$ cat src/rtl/uart_rx_oversampled.sv
// 16x-oversampled UART receiver: 2-FF synchroniser, start-bit validation,
// 2-of-3 majority vote at mid-bit, framing check.
// Optional even parity bit enabled by defining UART_RX_PARITY_EN.
module uart_rx_oversampled #(
   parameter int unsigned CLK_FREQ   = 100000000,
   parameter int unsigned BAUD       = 115200,
   parameter int unsigned OVERSAMPLE = 16
) (
   input  logic       clk,
   input  logic       rst,
   input  logic       rx,
   output logic [7:0] dat,
   output logic       dat_en,
   output logic       frame_err,
   output logic       parity_err,
   output logic       busy
);

   localparam int unsigned DIV    = CLK_FREQ / (BAUD * OVERSAMPLE);
   localparam int unsigned DIV_W  = (DIV > 1) ? $clog2(DIV) : 1;
   localparam int unsigned TCK_W  = $clog2(OVERSAMPLE);
   localparam int unsigned WIN_LO = OVERSAMPLE / 2 - 1;
   localparam int unsigned WIN_HI = OVERSAMPLE / 2 + 1;

   typedef enum logic [2:0] {
      S_IDLE   = 3'd0,
      S_START  = 3'd1,
      S_DATA   = 3'd2,
`ifdef UART_RX_PARITY_EN
      S_PARITY = 3'd3,
`endif
      S_STOP   = 3'd4,
      S_BREAK  = 3'd5
   } state_t;

   state_t             state_q, state_d;
   logic               rx_meta, rs, rs_d;
   logic [DIV_W-1:0]   div_cnt;
   logic [TCK_W-1:0]   tick_cnt;
   logic [1:0]         ones;
   logic [2:0]         bit_idx;
   logic [7:0]         shreg;
   logic               tick, in_win, win_end, vote, start_fall;
   logic               dat_en_d, frame_err_d;
`ifdef UART_RX_PARITY_EN
   logic               par_err_q;
`endif

   assign tick       = (div_cnt == DIV_W'(DIV - 1));
   assign in_win     = tick && (tick_cnt >= TCK_W'(WIN_LO)) && (tick_cnt <= TCK_W'(WIN_HI));
   assign win_end    = tick && (tick_cnt == TCK_W'(WIN_HI));
   // ones holds the first two samples; the third is the live rs value
   assign vote       = ones[1] | (ones[0] & rs);
   assign start_fall = rs_d & ~rs;

   // Synchronise the asynchronous rx pin and keep one extra stage for edge detection
   always_ff @(posedge clk) begin
      if (rst) begin
         rx_meta <= 1'b1;
         rs      <= 1'b1;
         rs_d    <= 1'b1;
      end else begin
         rx_meta <= rx;
         rs      <= rx_meta;
         rs_d    <= rs;
      end
   end

   // Tick divider, per-bit tick counter and vote accumulator; held at zero while idle
   // so the bit phase starts aligned to the detected falling edge
   always_ff @(posedge clk) begin
      if (rst || state_q == S_IDLE || state_q == S_BREAK) begin
         div_cnt  <= '0;
         tick_cnt <= '0;
         ones     <= '0;
      end else begin
         div_cnt <= tick ? '0 : div_cnt + DIV_W'(1);
         if (tick)
            tick_cnt <= (tick_cnt == TCK_W'(OVERSAMPLE - 1)) ? '0 : tick_cnt + TCK_W'(1);
         if (win_end)
            ones <= '0;
         else if (in_win)
            ones <= ones + {1'b0, rs};
      end
   end

   // Shift register, bit index and held parity result
   always_ff @(posedge clk) begin
      if (rst) begin
         shreg   <= '0;
         bit_idx <= '0;
`ifdef UART_RX_PARITY_EN
         par_err_q <= 1'b0;
`endif
      end else begin
         if (state_q == S_START && win_end)
            bit_idx <= '0;
         if (state_q == S_DATA && win_end) begin
            shreg   <= {vote, shreg[7:1]};
            bit_idx <= bit_idx + 3'd1;
         end
`ifdef UART_RX_PARITY_EN
         if (state_q == S_PARITY && win_end)
            par_err_q <= vote ^ (^shreg);
`endif
      end
   end

   // State register
   always_ff @(posedge clk) begin
      if (rst) state_q <= S_IDLE;
      else     state_q <= state_d;
   end

   // Next-state and strobe decode
   always_comb begin
      state_d     = state_q;
      dat_en_d    = 1'b0;
      frame_err_d = 1'b0;
      case (state_q)
         S_IDLE:  if (start_fall) state_d = S_START;
         S_START: if (win_end) state_d = vote ? S_IDLE : S_DATA;
         S_DATA:
            if (win_end && bit_idx == 3'd7) begin
`ifdef UART_RX_PARITY_EN
               state_d = S_PARITY;
`else
               state_d = S_STOP;
`endif
            end
`ifdef UART_RX_PARITY_EN
         S_PARITY: if (win_end) state_d = S_STOP;
`endif
         S_STOP:
            if (win_end) begin
               if (vote) begin
                  state_d  = S_IDLE;
                  dat_en_d = 1'b1;
               end else begin
                  state_d     = S_BREAK;
                  frame_err_d = 1'b1;
               end
            end
         S_BREAK: if (rs) state_d = S_IDLE;
         default: state_d = S_IDLE;
      endcase
   end

   // Registered outputs
   always_ff @(posedge clk) begin
      if (rst) begin
         dat       <= '0;
         dat_en    <= 1'b0;
         frame_err <= 1'b0;
         busy      <= 1'b0;
      end else begin
         dat_en    <= dat_en_d;
         frame_err <= frame_err_d;
         busy      <= (state_d != S_IDLE) && (state_d != S_BREAK);
         if (dat_en_d)
            dat <= shreg;
      end
   end

`ifdef UART_RX_PARITY_EN
   // Parity error strobe accompanies the data strobe
   always_ff @(posedge clk) begin
      if (rst) parity_err <= 1'b0;
      else     parity_err <= dat_en_d & par_err_q;
   end
`else
   assign parity_err = 1'b0;
`endif

endmodule

$ cat config.mk
export PLATFORM = ihp-sg13g2
export DESIGN_NAME = uart_rx_oversampled
export DESIGN_NICKNAME = d
export VERILOG_FILES = /design/src/rtl/uart_rx_oversampled.sv
export SDC_FILE = /design/constraint.sdc
export NUM_CORES = 1
export LEC_CHECK = 0
export ABC_CLOCK_PERIOD_IN_PS = 1800
export CAP_MARGIN = 20
export CORE_AREA = 18 18 120 123
export CTS_CLUSTER_DIAMETER = 50
export DETAILED_ROUTE_END_ITERATION = 8
export DIE_AREA = 0 0 138 141
export DONT_BUFFER_PORTS = 1
export SETUP_SLACK_MARGIN = 0.05
export SYNTH_ARGS = -nofsm -noshare
export SYNTH_HDL_FRONTEND = slang
export SYNTH_SLANG_ARGS = --single-unit
export TNS_END_PERCENT = 1
$ cat constraint.sdc
create_clock -name clk -period 1.8 [get_ports clk]
set_input_delay 0.36 -clock clk [delete_from_list [all_inputs] [get_ports clk]]
set_output_delay 0.36 -clock clk [all_outputs]
set_load 0.01 [all_outputs]
# [After elaboration in Yosys (flattened, before gate mapping)]
# Cells that the tools add are included.
[op_classes] eq_ne=9 magnitude_cmp=2 n_reduce_logical=15 n_bitwise=6 add_sub_neg=4 muxes=15
[op_table] op="3-bit 2-to-1 mux" n=8
[op_table] op="3-bit case mux with 5 select lines" n=1
[op_table] op="3-bit == test, second input constant" n=3
[op_table] op="4-bit == test, second input constant" n=2
[op_table] op="1-bit logical AND" n=7
[op_table] op="6-bit by 1-bit adder with 6-bit output, second input constant" n=1
[op_table] op="6-bit == test, second input constant" n=1
[op_table] op="4-bit by 1-bit adder with 4-bit output, second input constant" n=1
[op_table] op="4-bit by 3-bit >= comparator with 1-bit output, second input constant" n=1
[op_table] op="4-bit <= comparator, second input constant" n=1
[op_table] op="1-bit 2-to-1 mux" n=4
[op_table] op="4-bit 2-to-1 mux" n=1
[op_table] op="2-bit OR reduction" n=2
[op_table] op="3-bit by 1-bit adder with 3-bit output, second input constant" n=1
[op_table] op="3-bit by 1-bit == test with 1-bit output, second input constant" n=1
[op_table] op="3-bit by 2-bit == test with 1-bit output, second input constant" n=1
[op_table] op="3-bit zero test" n=1
[op_table] op="3-bit inequality test, second input constant" n=1
[op_table] op="1-bit inverter" n=3
[op_table] op="3-bit nonzero test" n=1
[op_table] op="3-bit OR reduction" n=1
[op_table] op="2-bit by 1-bit adder with 2-bit output" n=1
[op_table] op="1-bit bitwise AND" n=2
[op_table] op="1-bit logical OR" n=2
[op_table] op="other kinds (3)" n=3
[totals] elab_cells=64 regBits=40 output_inout_bits=12

# [Logic depth before layout (Yosys ltp)]
# Gate-level depths: netlist (run 1).
[logic_depth] depth_word=7 ltp_mapped=7

# [Worst setup path before layout (run 1)]
# Ideal clock, no wire load.
[synth_timing] path_kind="reg2reg" startpoint="register div_cnt[0]" endpoint="register bit_idx[1]" stages_incl_launch_ff=8 t_required_ns=1.673 setup_ns=0.127 arrival_ns=1.107 setup_slack_ns=0.566 path_buffers=2 cell_sequence="dfrbpq_1 nand3_1 or3_2 buf_8 nor3_1 buf_2 nand4_1 o21ai_1"
[synth_between] elab_chain_cells=4 word_cells_on_any_way=6 cone_classes="eq/ne (1); mux (1); reduce/logical (4)"
[synth_lines] element="start, declared" line="38" source="logic [DIV_W-1:0] div_cnt;"
[synth_lines] element="start signal, assigned" line="77" source="div_cnt <= tick ? '0 : div_cnt + DIV_W'(1);"
[synth_lines] element="6-bit == test (*)" line="49" source="assign tick = (div_cnt == DIV_W'(DIV - 1));"
[synth_lines] element="1-bit logical AND (*)" line="51" source="assign win_end = tick && (tick_cnt == TCK_W'(WIN_HI));"
[synth_lines] element="1-bit logical AND, on equally long branches" line="98, 96"
[synth_lines] element="3-bit 2-to-1 mux or 2-bit nonzero test (tied branches)"
[synth_lines] element="end signal, assigned" line="100" source="bit_idx <= bit_idx + 3'd1;"
[synth_lines] element="end, declared" line="41" source="logic [2:0] bit_idx;"
# Mark *: on every way between the ends. The rest lies on a longest branch, timed or not.
# A chain may end at the register's enable or synchronous reset.

# [Final worst setup path (run 1)]
[layout_timing] startpoint="register div_cnt[0]" endpoint="register shreg[5]"
[layout_between] elab_chain_cells=3
[layout_lines] element="6-bit == test" line="49"
[layout_lines] element="1-bit logical AND" line="51"
[layout_lines] element="1-bit logical AND" line="98" source="if (state_q == S_DATA && win_end) begin"
[layout_lines] element="end signal, assigned" line="99" source="shreg <= {vote, shreg[7:1]};"
[layout_lines] element="end, declared" line="42" source="logic [7:0] shreg;"
# Every way passes these cells.

==> flow_metrics.py, run 1 <==
metrics = {
    "synthesis": {
        "ys_ff_latch": 40,
        "synth_area_um2": 3533,
        "yosysTopAreaCell": "dfrbpq_1",
        "yosysSeqAreaShare_pct": 55.47,
        "avgSynthCellArea_um2": 16.66,
        "synth_common_cells": "nand2_1, dfrbpq_1, a21oi_1, nor2_1, nor4_1",
        "netlist_instances": 212,
        "yosys_warnings": 1,
        "synth_top_flop_cell": "dfrbpq_1",
        "synthMostInstantiatedCell": "nand2_1",
        "synthDistinctLibCells": 31,
        "synthTopCellsByArea": "dfrbpq_1, nand2_1, a21oi_1",
        "synth_top_area_share_pct": 55.47,
    },
    "cells_and_area": {
        "diodes": 0,
        "final_core_util_pct": 37.60,
        "nNetsFinal": 262,
        "drive_above_1_share_pct": 4.669,
        "seqCellArea_um2": 1960,
        "multi_input_area_um2": 1426,
        "area.growth.synth_to_final_pct": 10.53,
        "fin_area_um2": 3905,
        "nFillCells": 680,
    },
    "worst_setup_path": {
        "rrSetupSlack_ns": 0.35,
        "path_class": "register to register",
        "reg2regPathDepth": 7,
        "required_ns": 1.91,
        "cp-end-kind": "register",
        "crit_fanout": 8,
        "cp.arrival_ns": 1.56,
        "r2r-end": "shreg[5]$_SDFFE_PP0P_",
        "reg2reg_from": "div_cnt[0]$_SDFF_PP0_",
        "cp-start-kind": "register",
    },
    "floorplanning": {
        "die-area_um2": 19460,
        "tap_cells": 0,
        "start_util_pct": 34.01,
        "coreArea_um2": 10390,
        "die_w_um": 138,
        "die_h_um": 141,
        "ios": 15,
        "num_rows": 27,
    },
    "routing": {
        "drt_iter0_drc": 86,
        "avgRoutedWirePerCell_um": 20.05,
        "vias": 1437,
        "vias_per_cell": 5.591,
        "route.detailed.drc": 0,
        "drt-total-wl_um": 5154,
        "drtPass1Iterations": 4,
        "ant_nets": 0,
    },
    "clock_network": {
        "insertion_delay_ns": 0.23,
        "root_buffer": "buf_4",
        "cts_buffer_depth": 2,
        "numCtsBuffers": 9,
        "htree_levels": 3,
        "cts_hold_buf": 0,
        "postCtsResizedCells": 0,
        "path_clk_slew_ns": 0.04,
        "cts_setup_buffers": 0,
        "clock_sinks": 40,
        "cts_tree": "done",
    },
    "timing": {
        "period_needed_ns": 1.453,
        "timing.final.hold_violations": 0,
        "setup_violations": 0,
        "max_freq_mhz": 688.4,
        "drv_fanout": 0,
        "drv_slew": 0,
        "rsz0062_at_grt": "false",
        "slew_headroom_pct": 83.89,
        "fin_skew_ns": 0.002733,
        "tns_ns": 0,
        "fin_crit_sh_pct": 80.70,
        "tightest_slew_ns": 0.4039,
    },
    "power_and_ir_drop": {
        "peakVddDrop_mv": 3.709,
        "power_density_nw_per_um2": 409.0,
        "p_leak_nw": 411.1,
    },
    "global_routing": {
        "antenna_found_initial": 0,
        "gr-total-overflow": 0,
        "grt_first_pass_wirelength_um": 8467,
        "grtUsageTotal_pct": 3.959,
        "grt_max_degree": 28,
        "grt_pass1_vias": 1470,
    },
    "run": {
        "maxCapViolations": 0,
    },
    "placement": {
        "placed_cell_area_um2": 3774,
        "place_hpwl_um": 3866,
        "port_buffers": 0,
        "gp_congestion": 0.4572,
    },
    "hold_path": {
        "hp-class": "input port to register",
        "min_path_cells": 1,
        "worstHoldStart": "rst",
        "min_to": "shreg[3]$_SDFFE_PP0P_",
    },
    "run_status": {
        "status": "complete, no violations",
    },
}
-- area by class of cell --
cell class	count	area share, %
repair buffers	8	1.487
tie cells	41	7.621
clock buffers	9	3.346
inverters	6	0.8364
multi-input cells	153	36.52
flip-flops and latches	40	50.19
-- routing by layer --
layer / routed length (um) / vias to the layer above / share of wire [%] / GRT usage [%]
Metal4: 38 / 0 / 0.74 / 0
Metal1: - / 792 / - / -
Metal3: 2306 / 12 / 45 / 6.105
Metal5: 0 / - / 0 / 0
Metal2: 2809 / 633 / 55 / 10.31
-- sequential cells by signal, indices dropped and copies added, names as in the netlist --
signal and cells:
bit_idx 3, busy 1, dat 8, dat_en 1, div_cnt 6, frame_err 1, ones 2, rs 1
rs_d 1, rx_meta 1, shreg 8, state_q 3, tick_cnt 4
-- cell usage in the layout, fill, tap and decap left out, types with 3 or more instances in the layout --
cell      synthesis  final
nand2b_1          4      4
dfrbpq_1         40     40
tiehi             1     40
nand2_1          42     42
nand3_1           4      4
nor2b_1           5      5
and3_1            3      3
xor2_1            6      6
nor4_1            9      9
nor2_1           17     17
a21oi_1          23     23
buf_4             0      9
inv_1             6      6
nor3_1            7      7
buf_1             8      8
or2_1             4      4
o21ai_1           7      7
xnor2_1           5      5
and2_1            6      6
-- worst max path at each step --
stage / start / end / slack, ns / cells after the start
final: div_cnt[0]$_SDFF_PP0_ / shreg[5]$_SDFFE_PP0P_ / 0.35 / 7
after global routing: div_cnt[0]$_SDFF_PP0_ / shreg[4]$_SDFFE_PP0P_ / 0.20 / 6
after CTS: div_cnt[0]$_SDFF_PP0_ / dat[2]$_SDFFE_PP0P_ / 0.33 / 5
after detailed placement: div_cnt[0]$_SDFF_PP0_ / dat[2]$_SDFFE_PP0P_ / 0.35 / 5
after global placement: div_cnt[0]$_SDFF_PP0_ / shreg[5]$_SDFFE_PP0P_ / 0.40 / 7
after floorplan: div_cnt[0]$_SDFF_PP0_ / bit_idx[1]$_SDFFE_PP0P_ / 0.57 / 7
-- per-stage QoR --
step / setup slack [ns] / total power [W] / hold slack, ns / instances
floorplan: 0.5658 / 0.001240 / 0.2665 / 251
global placement: 0.4039 / 0.001238 / 0.2681 / 248
detailed placement: 0.3550 / 0.001238 / 0.2696 / 248
CTS: 0.3338 / 0.001607 / 0.2003 / 257
global route: 0.2015 / 0.001643 / 0.1825 / 257
finish: 0.3474 / 0.001597 / 0.1890 / 257
-- where the power goes --
| part | internal, W | total, W | switching, W |
|---|---|---|---|
| Combinational | 0.00000591 | 0.0000234 | 0.0000175 |
| Sequential | 0.00120 | 0.00120 | 0.00000274 |
| Clock | 0.000183 | 0.000371 | 0.000188 |
| Total | 0.00139 | 0.00160 | 0.000208 |
-- worst max-delay path, cell delays in order, from the launching register on --
cell	delay, ns
dfrbpq_1	0.23
nand3_1	0.20
or3_2	0.29
nor3_1	0.12
buf_1	0.21
buf_1	0.15
nand2_1	0.07
a21oi_1	0.08
-- kinds of logic (layout without fill, tap and decap cells) --
kind of cell / after synthesis / after routing / share of synthesized area [%]
xor+xnor: 11 / 11 / 4.520
simple gates: 107 / 107 / 26.25
flops: 40 / 40 / 55.47
compound gates: 34 / 34 / 9.089
other cells: 2 / 41 / 0.4109
mux: 1 / 1 / 0.5136
buf+inv: 17 / 23 / 3.749
Note: power is estimated with default switching activity, not from simulation.
==> run 2: changes to the inputs <==
--- a/config.mk
+++ b/config.mk
@@ -5,7 +5,7 @@
 export SDC_FILE = /design/constraint.sdc
 export NUM_CORES = 1
 export LEC_CHECK = 0
-export ABC_CLOCK_PERIOD_IN_PS = 1800
+export ABC_CLOCK_PERIOD_IN_PS = 1200
 export CAP_MARGIN = 20
 export CORE_AREA = 18 18 120 123
 export CTS_CLUSTER_DIAMETER = 50
==> constraint.sdc (replaced) <==
create_clock -name clk -period 1.2 [get_ports clk]
set_input_delay 0.24 -clock clk [delete_from_list [all_inputs] [get_ports clk]]
set_output_delay 0.24 -clock clk [all_outputs]
set_load 0.01 [all_outputs]
==> flow_metrics.py, run 2 (synthesized netlist as in run 1, its figures left out) <==
metrics = {
    "run": {
        "maxCapViolations": 0,
    },
    "placement": {
        "dp_slack_ns": -0.004925,
        "place_hpwl_um": 3928,
        "port_buffers": 0,
        "gp_congestion": 0.4573,
    },
    "hold_path": {
        "hp-class": "input port to register",
    },
    "floorplanning": {
        "die_h_um": 141,
        "coreArea_um2": 10390,
        "die-area_um2": 19460,
        "ios": 15,
        "start_util_pct": 34.01,
        "tap_cells": 0,
        "num_rows": 27,
        "die_w_um": 138,
    },
    "timing": {
        "rsz0062_at_grt": "true",
        "tightest_slew_ns": 0.2975,
        "setup_violations": 0,
        "drv_slew": 0,
        "fin_crit_sh_pct": 98.66,
        "fin_ws_ns": 0.01613,
        "hold_ws_ns": 0.06307,
        "timing.final.hold_violations": 0,
        "period_needed_ns": 1.184,
        "slew_headroom_pct": 88.13,
        "fin_skew_ns": 0.006229,
        "drv_fanout": 0,
        "max_freq_mhz": 844.7,
    },
    "clock_network": {
        "root_buffer": "buf_4",
        "htree_levels": 3,
        "cts_hold_buf": 0,
        "cts_buffer_depth": 2,
        "numCtsBuffers": 9,
        "path_clk_slew_ns": 0.04,
        "cts_tree": "done",
        "insertion_delay_ns": 0.23,
        "clock_sinks": 40,
    },
    "power_and_ir_drop": {
        "power_density_nw_per_um2": 590.3,
        "peakVddDrop_mv": 3.480,
        "p_leak_nw": 395.2,
    },
    "cells_and_area": {
        "mostFrequentLayoutCells": "nand2_1, tiehi, dfrbpq_1, buf_1, a21oi_1",
        "area.growth.synth_to_final_pct": 20.13,
        "seqCellArea_um2": 1963,
        "final_core_util_pct": 40.86,
        "largestRegisters": "dat (8), shreg (8), div_cnt (6)",
        "nFillCells": 657,
        "diodes": 0,
        "nNetsFinal": 281,
        "drive_above_1_share_pct": 12.37,
        "multi_input_area_um2": 1522,
    },
    "routing": {
        "drt-total-wl_um": 5621,
        "drtPass1Iterations": 4,
        "drt_iter0_drc": 68,
        "vias": 1547,
        "avgRoutedWirePerCell_um": 19.86,
        "route.detailed.drc": 0,
        "ant_nets": 0,
        "vias_per_cell": 5.466,
    },
    "global_routing": {
        "antenna_found_initial": 0,
        "grt_first_pass_wirelength_um": 9352,
        "grt_max_degree": 28,
        "grt_pass1_vias": 1570,
        "grtUsageTotal_pct": 4.400,
        "gr-total-overflow": 0,
    },
    "worst_setup_path": {
        "required_ns": 1.32,
        "crit_fanout": 8,
        "critPathBufInv": 2,
        "cp-start-kind": "register",
        "cp_cell_sequence": "nand3_1 > or3_2 > buf_4 > or4_2 > buf_8 > nand2_1 > a21oi_2",
        "cp.arrival_ns": 1.30,
        "slowest_delay_ns": 0.26,
        "slowest_stage": "or4_2",
        "path_class": "register to register",
        "cp-end-kind": "register",
        "rrSetupSlack_ns": 0.02,
        "critical-path-top-delay-family": "simple AND/OR/NAND/NOR gates",
    },
    "run_status": {
        "status": "complete, no violations",
    },
}
-- run 2: layer usage --
metal	vias to the layer above	global-route usage, %	routed length (um)
Metal1	838	-	-
Metal5	-	0	11
Metal3	31	6.642	2420
Metal2	674	11.66	3053
Metal4	4	0	136
-- run 2: final cells by class --
cell class                      count  share of cell area, %
Timing Repair Buffer               27                  5.814
Multi-Input combinational cell    153                  35.87
Clock buffer                       16                  4.275
Sequential cell                    40                  46.26
Tie cell                           41                  7.012
Inverter                            6                 0.7696
-- run 2: report_power, final --
group / total [W] / internal [W] / switching, W
Combinational: 0.0000382 / 0.0000108 / 0.0000274
Sequential: 0.00180 / 0.00180 / 0.00000404
Clock: 0.000665 / 0.000340 / 0.000324
-- run 2: worst reg2reg max path, stage by stage (launching register included) --
cell      delay [ns]
dfrbpq_1        0.19
nand3_1         0.12
or3_2           0.21
buf_4           0.10
or4_2           0.26
buf_8           0.10
nand2_1         0.05
a21oi_2         0.05
-- run 2: worst paths after layout --
path                      endpoint                  start  cells after the start
min reg2reg          rs$_SDFF_PP1_     rx_meta$_SDFF_PP1_                      1
max reg2reg    dat[2]$_SDFFE_PP0P_  div_cnt[2]$_SDFF_PP0_                      7
max            dat[2]$_SDFFE_PP0P_  div_cnt[2]$_SDFF_PP0_                      7
min          shreg[3]$_SDFFE_PP0P_                    rst                      1
-- run 2: timing repair --
| item | CTS | global route |
|---|---|---|
| setup endpoints to repair | 14 | 37 |
| pin swaps | 4 | 6 |
| setup buffers | 3 | 3 |
| gates resized for setup | 3 | 11 |
-- run 2: per-stage QoR --
stage | setup TNS, ns | std cells | total power, W | cell area [um2]
after floorplan | 0 | 251 | 0.001860 | 3836
after global placement | 0 | 261 | 0.001859 | 3908
after detailed placement | -0.006554 | 261 | 0.001859 | 3908
after CTS | 0 | 280 | 0.002528 | 4148
after global routing | -1.059 | 283 | 0.002593 | 4244
final | 0 | 283 | 0.002505 | 4244
